### src/rtl/kalman_pkg.sv
// kalman_pkg: shared width, collector FSM states and the IEEE-754 NaN/Inf classifier
package kalman_pkg;
  localparam int DBL_WIDTH = 64;
  typedef enum logic [1:0] {IDLE, COLLECT, HOLD} state_t;
  function automatic logic fp_is_nan_inf(input logic [63:0] x);
    return &x[62:52];
  endfunction
endpackage

### src/rtl/fp_class_chk.sv
// fp_class_chk: flags a double whose exponent is all ones (NaN or Inf)
module fp_class_chk
  import kalman_pkg::*;
(
  input  logic [63:0] x,
  output logic        is_nan_inf
);
  assign is_nan_inf = fp_is_nan_inf(x);
endmodule

### src/rtl/phi_diag_collector.sv
// phi_diag_collector: gathers NUM_DIAG serial P_ii results into a vector with valid/ready output; PHI_COLLECT_NANCHK_EN adds sticky NaN/Inf detection
module phi_diag_collector
  import kalman_pkg::*;
#(
  parameter  int DBL_WIDTH = kalman_pkg::DBL_WIDTH,
  parameter  int NUM_DIAG  = 12,
  localparam int IDX_W     = $clog2(NUM_DIAG)
) (
  input  logic                          clk,
  input  logic                          rst_n,
  input  logic                          start,
  input  logic [DBL_WIDTH-1:0]          a_in,
  input  logic                          a_valid,
  input  logic                          out_ready,
  output logic [NUM_DIAG*DBL_WIDTH-1:0] diag_vec,
  output logic                          out_valid,
  output logic                          busy,
  output logic [IDX_W-1:0]              wr_idx,
  output logic                          overflow_err,
  output logic                          stray_err,
  output logic                          nan_flag
);
  state_t state_q, state_d;
  logic clr, wr_en, ovf_set, stray_set, last;
  assign last      = wr_idx == IDX_W'(NUM_DIAG - 1);
  assign busy      = state_q == COLLECT;
  assign out_valid = state_q == HOLD;
  always_comb begin
    state_d   = state_q;
    clr       = 1'b0;
    wr_en     = 1'b0;
    ovf_set   = 1'b0;
    stray_set = 1'b0;
    case (state_q)
      IDLE: begin
        clr       = start;
        stray_set = a_valid && !start;
        state_d   = start ? COLLECT : IDLE;
      end
      COLLECT: begin
        clr     = start;
        wr_en   = a_valid && !start;
        state_d = (wr_en && last) ? HOLD : COLLECT;
      end
      HOLD: begin
        clr     = out_ready && start;
        ovf_set = a_valid;
        state_d = out_ready ? (start ? COLLECT : IDLE) : HOLD;
      end
      default: state_d = IDLE;
    endcase
  end
  always_ff @(posedge clk or negedge rst_n)
    if (!rst_n) begin
      state_q      <= IDLE;
      wr_idx       <= '0;
      overflow_err <= 1'b0;
      stray_err    <= 1'b0;
    end else begin
      state_q      <= state_d;
      wr_idx       <= (clr || (wr_en && last)) ? '0 : wr_en ? wr_idx + 1'b1 : wr_idx;
      overflow_err <= clr ? 1'b0 : overflow_err | ovf_set;
      stray_err    <= clr ? 1'b0 : stray_err | stray_set;
    end
  for (genvar g = 0; g < NUM_DIAG; g++) begin : g_ent
    always_ff @(posedge clk or negedge rst_n)
      if (!rst_n) diag_vec[g*DBL_WIDTH +: DBL_WIDTH] <= '0;
      else if (wr_en && wr_idx == IDX_W'(g)) diag_vec[g*DBL_WIDTH +: DBL_WIDTH] <= a_in;
  end
`ifdef PHI_COLLECT_NANCHK_EN
  logic nan_hit;
  fp_class_chk u_chk (.x(a_in), .is_nan_inf(nan_hit));
  always_ff @(posedge clk or negedge rst_n)
    if (!rst_n) nan_flag <= 1'b0;
    else nan_flag <= clr ? 1'b0 : nan_flag | (wr_en && nan_hit);
`else
  assign nan_flag = 1'b0;
`endif
endmodule

### config.mk
export PLATFORM = ihp-sg13g2
export DESIGN_NAME = phi_diag_collector
export DESIGN_NICKNAME = d
export VERILOG_FILES = /design/src/rtl/kalman_pkg.sv /design/src/rtl/fp_class_chk.sv /design/src/rtl/phi_diag_collector.sv
export SDC_FILE = /design/constraint.sdc
export NUM_CORES = 1
export LEC_CHECK = 0
export ABC_CLOCK_PERIOD_IN_PS = 1700
export BUFFER_PORTS_ARGS = -buffer_cell sg13g2_buf_2
export CAP_MARGIN = 5
export CORE_ASPECT_RATIO = 1.1
export CORE_MARGIN = 22
export CORE_UTILIZATION = 30
export CTS_BUF_LIST = sg13g2_buf_4
export DETAILED_ROUTE_END_ITERATION = 6
export GPL_TIMING_DRIVEN = 0
export PLACE_DENSITY = 0.59
export SLEW_MARGIN = 25
export SYNTH_ARGS = -nofsm -noshare
export SYNTH_HDL_FRONTEND = slang
export SYNTH_SLANG_ARGS = --single-unit
### constraint.sdc
create_clock -name clk -period 1.7 [get_ports clk]
set_clock_uncertainty 0.05 [all_clocks]
set_input_delay 0.17 -clock clk [delete_from_list [all_inputs] [get_ports clk]]
set_output_delay 0.17 -clock clk [all_outputs]
set_load 0.05 [all_outputs]
==> results by group, run 1 <==
Run status
  • Status: finished, violations left
  • Failing checks: max-fanout violations

Yosys
  • Ys Warns: 1
  • Number of synthesized register bits: 776
  • Post-synth top flop: dfrbpq_1
  • Synth unique cells: 29
  • Synth Cell Area: 56300 µm²
  • Syn_nets: 1828
  • Share of the yosys chip area belonging to registers: 67.5%
  • Syn avg cell area: 32.0 µm²
  • Synth Instances: 1759

CTS
  • Clk buf depth: 4
  • CTS buffer count: 187
  • Worst-path clk slew: 0.05 ns
  • Sink Count: 776
  • Clock Tree Root: buf_4
  • Clock Latency Late Sink: 0.62 ns
  • CTS tree: done
  • H-tree depth: 5

Floorplan
  • Number of primary I/O pins: 846
  • Core Area: 187000 µm²
  • Well tap count: 0
  • Initial core utilization: 30.1%
  • Chip height: 498 µm
  • Area of the die: 228000 µm²
  • Rows: 120
  • Die X: 457 µm

Global routing
  • Initial antenna violation count: 0
  • First-pass GRT wire length: 226 mm
  • Largest net degree at the start of global routing: 17
  • Grt total ovfl: 0
  • Vias in the first global route: 21800
  • GRT Util Overall: 9.35%

Place
  • GP Congestion: 0.588
  • DP Area: 66100 µm²
  • Pre-CTS WS: -1.11 ns
  • Detailed Place HPWL: 135 mm
  • # port buffers: 844

Timing
  • Slew headroom: 86.1%
  • Worst Setup Slack, final: 0.0798 ns
  • Setup Viol. Count Final: 0
  • Fin. max-slew vios: 0
  • Pins over their fanout limit: 1
  • Crit path time final: 1.62 ns
  • Worst Tran Pin Value: 0.348 ns
  • Tcrit/Tclk final: 95.3%
  • Final hold vios: 0
  • RSZ-0062 raised after global routing: yes
  • F_max: 0.617 GHz

Finish
  • Antenna cells: 0
  • Fin area: 72300 µm²
  • Layout cell share with drive strength beyond 1: 37.7%
  • Commonest non-fill, non-tap cell in the layout: buf_2
  • Most frequent cells in the layout: 892 x buf_2, 775 x dfrbpq_1, 768 x mux2_1, 287 x buf_1, 218 x buf_4
  • Multi-input combinational cell area: 14400 µm²
  • Layout area overhead: 28.4%
  • Filler cells: 11000
  • Final #Nets: 3298
  • Sequential Area: 38000 µm²

Drt
  • Drt total wl: 171 mm
  • Number of remaining DRC errors: 0
  • Post-route ant nets: 0
  • Routed via count: 20500
  • Initial DRC Count: 1211
  • DR vias/cell: 6.18
  • WL per Instance: 51.4 µm
  • Drt pass-1 iters: 4

Min path
  • Hold path depth: 4
  • Min-Delay Endpoint: overflow_err$_DFF_PN0_
  • Hold Path Origin: a_valid
  • Hold Path Class: in -> reg

Setup path
  • R2r worst-path depth: 10
  • Buf/Inv on CP: 7
  • Crit-path cells: buf_8 > and2_1 > buf_4 > and4_1 > buf_8 > buf_16 > buf_8 > buf_8 > buf_2 > mux2_1
  • Startpoint class of the critical path: register
  • R2r startpoint: wr_idx[1]$_DFFE_PN0P_
  • CP Data Required Time: 2.16 ns
  • CP Max Fanout: 8
  • Critical path's largest stage delay: 0.21 ns
  • Critical Path Sink Type: register
  • Largest delay share family, worst path: buffers and inverters
  • WP depth: 10
  • Slowest cell on crit path: dfrbpq_1
  • Worst Setup Path Type: reg -> reg
  • R2r setup slk: 0.08 ns
  • Most frequent CP cell: buf_8
  • RR Endpoint: diag_vec[756]$_DFFE_PN0P_
  • CP arrival: 2.08 ns

Run
  • Max-Cap Viols: 0

Power
  • Worst IR drop on VDD: 12.9 mV
  • Power Dens Cells: 555 nW/µm²
  • Leak: 7780 nW
## tightest hold or removal path, delay by kind of cell
| family | cells | cell delay (ns) |
|---|---|---|
| AND/OR/NAND/NOR | 1 | 0.03 |
| buffers and inverters | 2 | 0.49 |
| AO/OA/AOI/OAI | 1 | 0.07 |
## report_power, final
part	switching, W	total (W)	internal (W)
combinational	0.00303	0.00445	0.00142
clock	0.00488	0.00936	0.00447
sequential	0.000370	0.0263	0.0259
total	0.00829	0.0401	0.0318
## worst max-delay path by stage
stage,slack [ns],to,from
3_5_place_dp,-1.11,diag_vec[594]$_DFFE_PN0P_,state_q[1]$_DFF_PN0_
3_3_place_gp,-8.92,diag_vec[645]$_DFFE_PN0P_,rst_n
5_1_grt,-0.03,busy,state_q[1]$_DFF_PN0_
6_report,0.08,diag_vec[756]$_DFFE_PN0P_,wr_idx[1]$_DFFE_PN0P_
4_1_cts,0.0002,diag_vec[434]$_DFFE_PN0P_,wr_idx[1]$_DFFE_PN0P_
2_1_floorplan,0.33,diag_vec[718]$_DFFE_PN0P_,wr_idx[0]$_DFFE_PN0P_
## cell usage after synthesis, types with 2 or more instances
library cell / number / area [µm²]
dfrbpq_1: 776 / 38000
nand4_1: 11 / 120
buf_8: 39 / 920
nor2b_2: 5 / 63.5
mux2_1: 768 / 13900
buf_16: 51 / 2310
buf_4: 4 / 58.1
nor2_2: 2 / 21.8
o21ai_1: 2 / 18.1
a21oi_1: 5 / 45.4
nor4_1: 3 / 32.7
inv_1: 3 / 16.3
buf_1: 67 / 486
nand2b_1: 4 / 36.3
nor2_1: 4 / 29.0
and4_1: 2 / 29.0
## layer usage
metal   track usage (%)  wire [µm]  up-vias
Metal5           0.0163         24        -
Metal4            0.264       3480        6
Metal3             14.4      73100      382
Metal2             23.6      93900    10300
Metal1                -          -     9858
## cell families (layout without fill, tap and decap cells)
group	count (synthesis)	count (layout)	synth area share [%]
flops	776	776	67.5
mux	768	768	24.8
buf+inv	166	1725	6.82
simple gates	39	39	0.738
compound gates	9	9	0.161
other cells	1	1	0.0129
## final cells by class
class	count	share of cell area [%]
Buffer	162	5.24
Clock buffer	197	3.95
Clock inverter	81	0.748
Inverter	4	0.0703
Multi-Input combinational cell	816	20.0
Sequential cell	776	52.6
Tie cell	1	0.0100
Timing Repair Buffer	1281	17.4
## flip-flops by register name, indices dropped and copies added, names as in the netlist
name	cells
state_q	2
diag_vec	768
stray_err	1
wr_idx	4
overflow_err	1
## stage by stage
stage | util, % | setup TNS (ns) | hold WS [ns] | cells | total power (W)
after floorplan | - | 0 | 0.217 | 1759 | 0.0290
after global placement | 34.2 | -6290.56 | 0.224 | 2603 | 0.0315
after detailed placement | 35.3 | -590.46 | 0.229 | 2894 | 0.0309
after CTS | 38.3 | 0 | 0.00152 | 3293 | 0.0401
after global routing | 38.6 | -0.0989 | 0.00246 | 3318 | 0.0412
final | 38.6 | 0 | 0.130 | 3318 | 0.0401
## timing repair
item | CTS | global route
hold buffers | 117 | 23
gates resized for setup | 96 | 26
hold endpoints to repair | 475 | 40
setup buffers | 4 | 2
endpoints found under the setup margin | 697 | 336
pin swaps | 1 | 0
(Power assumes the default switching activity.)
==> run 2, diff against run 1 <==
--- a/config.mk
+++ b/config.mk
@@ -8,13 +8,15 @@
 export ABC_CLOCK_PERIOD_IN_PS = 1700
 export BUFFER_PORTS_ARGS = -buffer_cell sg13g2_buf_2
 export CAP_MARGIN = 5
+export CELL_PAD_IN_SITES_DETAIL_PLACEMENT = 1
+export CELL_PAD_IN_SITES_GLOBAL_PLACEMENT = 1
 export CORE_ASPECT_RATIO = 1.1
 export CORE_MARGIN = 22
 export CORE_UTILIZATION = 30
 export CTS_BUF_LIST = sg13g2_buf_4
 export DETAILED_ROUTE_END_ITERATION = 6
 export GPL_TIMING_DRIVEN = 0
-export PLACE_DENSITY = 0.59
+export PLACE_DENSITY = 0.65
 export SLEW_MARGIN = 25
 export SYNTH_ARGS = -nofsm -noshare
 export SYNTH_HDL_FRONTEND = slang
==> results by group, run 2 (synthesis gave the netlist of run 1 again) <==
Finish
  • Commonest non-fill, non-tap cell in the layout: buf_2
  • Filler cells: 11900 (+7.6%)
  • Layout cell share with drive strength beyond 1: 37.9% (+0.13 points)
  • Biggest register: diag_vec
  • Antenna cells: 0 (unchanged)
  • Final #Nets: 3274 (-0.73%)
  • Layout area overhead: 27.9%
  • Final cell count without fillers: 3293 (-0.75%)
  • Multi-input combinational cell area: 14400 µm² (unchanged)
  • Max reg flops: 768 (unchanged)
  • Most frequent cells in the layout: 888 x buf_2, 775 x dfrbpq_1, 768 x mux2_1, 284 x buf_1, 215 x buf_4
  • Sequential Area: 38000 µm² (unchanged)
  • Largest regs: diag_vec x768, wr_idx x4, state_q x2

Setup path
  • Largest delay share family, worst path: buffers and inverters
  • Startpoint class of the critical path: input pin
  • Worst Setup Path Type: in -> reg
  • CP Max Fanout: 8 (unchanged)
  • R2r worst-path depth: 12 (+2)
  • CP arrival: 2.06 ns (-0.02 ns)
  • CP Data Required Time: 2.13 ns (-0.03 ns)
  • Buf/Inv on CP: 9 (+2)
  • Critical Path Sink Type: register
  • Most frequent CP cell: buf_8
  • Slowest cell on crit path: dlygate4sd3_1
  • Critical path's largest stage delay: 0.37 ns (+0.16 ns)
  • Crit-path cells: dlygate4sd3_1 > buf_2 > nor2b_2 > buf_8 > buf_16 > buf_1 > nand4_1 > buf_8 > buf_8 > buf_16 > buf_1 > mux2_1
  • R2r setup slk: 0.10 ns (+0.02 ns)
  • WP depth: 12 (+2)

Floorplan
  • Initial core utilization: 30.1% (unchanged)
  • Number of primary I/O pins: 846 (unchanged)
  • Rows: 120 (unchanged)
  • Well tap count: 0 (unchanged)
  • Die X: 457 µm (unchanged)
  • Core Area: 187000 µm² (unchanged)
  • Area of the die: 228000 µm² (unchanged)
  • Chip height: 498 µm (unchanged)

Timing
  • Crit path time final: 1.63 ns (+0.00782 ns)
  • Slew headroom: 84.8% (-1.3 points)
  • Fin. max-slew vios: 0 (unchanged)
  • F_max: 0.614 GHz (-0.48%)
  • Setup TNS: 0 ns (unchanged)
  • Tcrit/Tclk final: 95.8% (+0.46 points)
  • Final hold vios: 0 (unchanged)
  • Hold Worst Slack: 0.0579 ns (-0.0724 ns)
  • Worst Tran Pin Value: 0.380 ns (+0.0323 ns)
  • Setup Viol. Count Final: 0 (unchanged)
  • RSZ-0062 raised after global routing: yes
  • Pins over their fanout limit: 1 (unchanged)

Global routing
  • Vias in the first global route: 22300 (+1.9%)
  • GRT Util Overall: 9.51% (+0.16 points)
  • Largest net degree at the start of global routing: 17 (unchanged)
  • Grt total ovfl: 0 (unchanged)
  • Initial antenna violation count: 1 (+1)
  • First-pass GRT wire length: 230 mm (+1.9%)

Run
  • Max-Cap Viols: 0 (unchanged)

Run status
  • Failing checks: max-fanout violations
  • Status: finished, violations left

Place
  • Detailed Place HPWL: 138 mm (+2.2%)
  • GP Congestion: 0.592 (+0.75%)
  • Cell total after placement: 2887 (-0.24%)
  • # port buffers: 844 (unchanged)

Power
  • Power Dens Cells: 557 nW/µm² (+0.40%)
  • Tot Pwr: 0.0401 W (about the same)
  • Leak: 7540 nW (-3.1%)
  • Worst IR drop on VDD: 8.82 mV (-32%)

Drt
  • Metal4 routed WL: 2.75 mm (-21%)
  • Wire length on Metal2: 98.6 mm (+5.0%)
  • Post-route ant nets: 0 (unchanged)
  • Metal3 WL post-DR: 72.6 mm (-0.63%)
  • WL per Instance: 52.8 µm (+2.8%)
  • Initial DRC Count: 1316 (+8.7%)
  • Drt pass-1 iters: 4 (unchanged)
  • Drt total wl: 174 mm (+2.0%)
  • Number of remaining DRC errors: 0 (unchanged)
  • Routed via count: 20700 (+0.73%)
  • DR vias/cell: 6.27 (+1.5%)

CTS
  • Clk buf depth: 4 (unchanged)
  • Clock Tree Root: buf_4
  • H-tree depth: 5 (unchanged)
  • Worst-path clk slew: 0.04 ns (about the same)
  • CTS tree: done
  • Clock Latency Late Sink: 0.60 ns (-0.02 ns)
  • Sink Count: 776 (unchanged)
  • CTS buffer count: 188 (+0.53%)

Min path
  • Hold Path Class: in -> async
==> run 2: final timing paths <==
kind                                      start                         to
setup / recovery                        a_valid  diag_vec[156]$_DFFE_PN0P_
hold / removal                            rst_n       state_q[0]$_DFF_PN0_
setup reg to reg           state_q[1]$_DFF_PN0_  diag_vec[580]$_DFFE_PN0P_
hold reg to reg             stray_err$_DFF_PN0_        stray_err$_DFF_PN0_
max in group asynchronous                 rst_n    diag_vec[8]$_DFFE_PN0P_
min in group clk                       a_in[30]  diag_vec[606]$_DFFE_PN0P_
==> run 2: where the power goes <==
part           internal (W)  total, W  switching, W
clock               0.00449   0.00936       0.00486
sequential           0.0259    0.0263      0.000373
combinational       0.00139   0.00444       0.00305
==> run 2: layout make-up <==
type | instances | area share, %
clock inverter | 79 | 0.693
buffer | 162 | 5.26
clock buffer | 199 | 4.01
sequential | 776 | 52.8
timing repair buffer | 1256 | 17.1
inverter | 4 | 0.0706
multi-input combinational | 816 | 20.1
tie | 1 | 0.0101
==> run 2: per-stage QoR <==
step	utilization (%)	cell area (µm²)	setup slack, ns
6_report	38.5	72000	0.0719
2_1_floorplan	-	56300	0.333
3_3_place_gp	34.2	64000	-9.27
3_5_place_dp	35.3	66000	-1.12
4_1_cts	37.9	71000	0.00665
5_1_grt	38.5	72000	-0.0125
==> run 2: per-layer routing <==
metal,GRT usage (%),vias to the layer above,share of wire [%]
Metal5,0,-,0
Metal4,0.176,0,1.6
Metal3,14.4,276,42
Metal2,24.5,10600,57
Metal1,-,9819,-
==> run 2: what timing repair did <==
action,CTS,global route
resized for setup,108,12
setup buffers,5,0
pin swaps,2,1
endpoints found under the hold margin,393,103
endpoints found under the setup margin,713,191
hold buffers,69,55
==> run 3, diff against run 2 <==
--- a/config.mk
+++ b/config.mk
@@ -11,7 +11,6 @@
 export CELL_PAD_IN_SITES_DETAIL_PLACEMENT = 1
 export CELL_PAD_IN_SITES_GLOBAL_PLACEMENT = 1
 export CORE_ASPECT_RATIO = 1.1
-export CORE_MARGIN = 22
 export CORE_UTILIZATION = 30
 export CTS_BUF_LIST = sg13g2_buf_4
 export DETAILED_ROUTE_END_ITERATION = 6
==> results by group, run 3 (synthesis gave the netlist of run 1 again) <==
Power
  • Worst IR drop on VDD: 8.03 mV (-9.0%)
  • Part of the power in registers: 65.9% (+0.3 points)
  • Comb power frac: 11.0% (about the same)
  • Leak: 7440 nW (-1.3%)
  • Int Pwr: 0.0317 W (-0.39%)
  • NetSw: 0.00825 W (-0.38%)
  • Power Dens Cells: 556 nW/µm² (-0.15%)
  • Clock power frac: 23.0% (-0.3 points)
  • Switching share of power: 20.7% (about the same)
  • Tot Pwr: 0.0399 W (-0.39%)

Setup path
  • CP Data Required Time: 2.14 ns (about the same)
  • Startpoint class of the critical path: register
  • Worst Setup Path Type: reg -> reg
  • Critical Path Sink Type: register
  • CP arrival: 2.07 ns (about the same)
  • CP Max Fanout: 8 (unchanged)

Drt
  • DR vias/cell: 6.40 (+2.1%)
  • Routed via count: 21000 (+1.4%)
  • Metal3 WL post-DR: 71.6 mm (-1.4%)
  • WL per Instance: 53.3 µm (+0.84%)
  • Post-route ant nets: 0 (unchanged)
  • Drt pass-1 iters: 5 (+1)
  • Number of remaining DRC errors: 0 (unchanged)
  • Metal4 routed WL: 3.92 mm (+43%)
  • Wire length on Metal2: 98.8 mm (+0.21%)
  • Initial DRC Count: 1165 (-11%)
  • Drt total wl: 174 mm (+0.19%)

Global routing
  • Metal2 Use GR: 25.9% (+1.5 points)
  • Global route hottest layer: Metal2
  • Largest net degree at the start of global routing: 17 (unchanged)
  • Metal4 Use GR: 0.174% (-0.0023 points)
  • GRT Util Overall: 9.90% (+0.39 points)
  • Grt total ovfl: 0 (unchanged)
  • Initial antenna violation count: 1 (unchanged)
  • Vias in the first global route: 22600 (+1.5%)
  • First-pass GRT wire length: 234 mm (+1.5%)
  • Metal3 Use GR: 14.7% (+0.28 points)

Finish
  • Biggest register: diag_vec
  • Antenna cells: 0 (unchanged)
  • Layout cell share with drive strength beyond 1: 37.8% (-0.063 points)
  • Final core occ: 38.7% (+0.28 points)
  • Layout area overhead: 27.6%
  • Most frequent cells in the layout: 884 x buf_2, 774 x dfrbpq_1, 768 x mux2_1, 288 x buf_1, 212 x buf_4
  • Final #Nets: 3271 (-0.092%)
  • Largest regs: diag_vec x768, wr_idx x4, state_q x2
  • Max reg flops: 768 (unchanged)
  • Commonest non-fill, non-tap cell in the layout: buf_2

Timing
  • Slew headroom: 83.0% (-1.9 points)
  • Pins over their fanout limit: 1 (unchanged)
  • Final hold vios: 0 (unchanged)
  • Tcrit/Tclk final: 95.7% (about the same)
  • Setup Viol. Count Final: 0 (unchanged)
  • Worst Tran Pin Value: 0.427 ns (+0.0465 ns)
  • Setup TNS: 0 ns (unchanged)
  • Crit path time final: 1.63 ns (-0.00109 ns)
  • Fin. max-slew vios: 0 (unchanged)
  • F_max: 0.615 GHz (about the same)

CTS
  • Sink Count: 776 (unchanged)
  • CTS buffer count: 186 (-1.1%)
  • H-tree depth: 5 (unchanged)
  • Clk buf depth: 4 (unchanged)
  • Worst-path clk slew: 0.05 ns (about the same)
  • CTS tree: done
  • Clock Latency Late Sink: 0.61 ns (about the same)
  • Clock Tree Root: buf_4

Floorplan
  • Die X: 448 µm (-2.0%)
  • Core Area: 185000 µm² (-0.95%)
  • Number of primary I/O pins: 846 (unchanged)
  • Rows: 119 (-0.83%)
  • Well tap count: 0 (unchanged)
  • Chip height: 489 µm (-1.8%)
  • Initial core utilization: 30.4% (+0.29 points)
  • Area of the die: 219000 µm² (-3.7%)

Run status
  • Failing checks: max-fanout violations
  • Status: finished, violations left

Place
  • # port buffers: 844 (unchanged)
  • GP Congestion: 0.594 (+0.32%)
  • Detailed Place HPWL: 138 mm (+0.20%)

Min path
  • Hold Path Class: in -> reg

Run
  • Max-Cap Viols: 0 (unchanged)
## run 3: changes by cell type in the layout (fill, tap and decap cells not counted), sizes merged
cell,before,now
dlygate4sd3,124,115
inv,83,67
buf,1493,1497
## run 3: power groups by stage
stage / clock (W) / combinational (W) / sequential [W]
floorplan: 0 / 0.000755 / 0.0282
global placement: 0 / 0.00404 / 0.0273
detailed placement: 0 / 0.00427 / 0.0266
CTS: 0.00918 / 0.00438 / 0.0263
global route: 0.0100 / 0.00460 / 0.0264
finish: 0.00920 / 0.00441 / 0.0263
## run 3: metal layers
layer,share of wire [%],up-vias
Metal5,0.0034,-
Metal4,2.2,2
Metal3,41,391
Metal2,57,10800
Metal1,-,9806
## run 3: through the flow
stage | std cells | worst slack (ns) | hold WS (ns) | instance area (µm²)
final | 3272 | 0.0730 | 0.104 | 71800
after global routing | 3272 | -0.0113 | -0.00662 | 71800
after CTS | 3233 | 0.000439 | 0.000614 | 71100
after detailed placement | 2891 | -1.20 | 0.233 | 66000
after global placement | 2603 | -8.26 | 0.236 | 64000
after floorplan | 1759 | 0.333 | 0.217 | 56300
## run 3: cell type report
class	instances	area [µm²]
Fill cell	11700	114000
Sequential cell	776	38000
Multi-Input combinational cell	816	14400
Timing Repair Buffer	1255	12300
Buffer	162	3790
Clock buffer	195	2830
Clock inverter	63	403
Inverter	4	50.8
Tie cell	1	7.26
## run 3: worst max-delay path, stage by stage, from the launching register on
cell and delay, ns:
dfrbpq_2 0.19, nand2b_2 0.11, buf_8 0.10, inv_16 0.03, buf_8 0.07, buf_16 0.07
buf_4 0.10, nand4_1 0.15, buf_8 0.13, buf_16 0.10, buf_16 0.08, buf_2 0.15
mux2_1 0.17
## run 3: final timing paths
kind	startpoint	end	slack (ns)	depth (start not counted)
max in group asynchronous	rst_n	diag_vec[563]$_DFFE_PN0P_	0.32	7
worst max register to register	state_q[1]$_DFF_PN0_	diag_vec[583]$_DFFE_PN0P_	0.07	12
worst max-delay path	state_q[1]$_DFF_PN0_	diag_vec[583]$_DFFE_PN0P_	0.07	12
worst min register to register	overflow_err$_DFF_PN0_	overflow_err$_DFF_PN0_	0.25	2
worst min-delay path	a_in[58]	diag_vec[634]$_DFFE_PN0P_	0.10	3
min in group asynchronous	rst_n	wr_idx[3]$_DFFE_PN0P_	0.11	2
## run 3: repair_timing
action                                 4_1_cts  5_1_grt
hold buffers                                80       35
setup endpoints to repair                  717      226
resized for setup                          115       23
pin swaps                                    2        3
endpoints found under the hold margin      418       62
setup buffers                                4        4
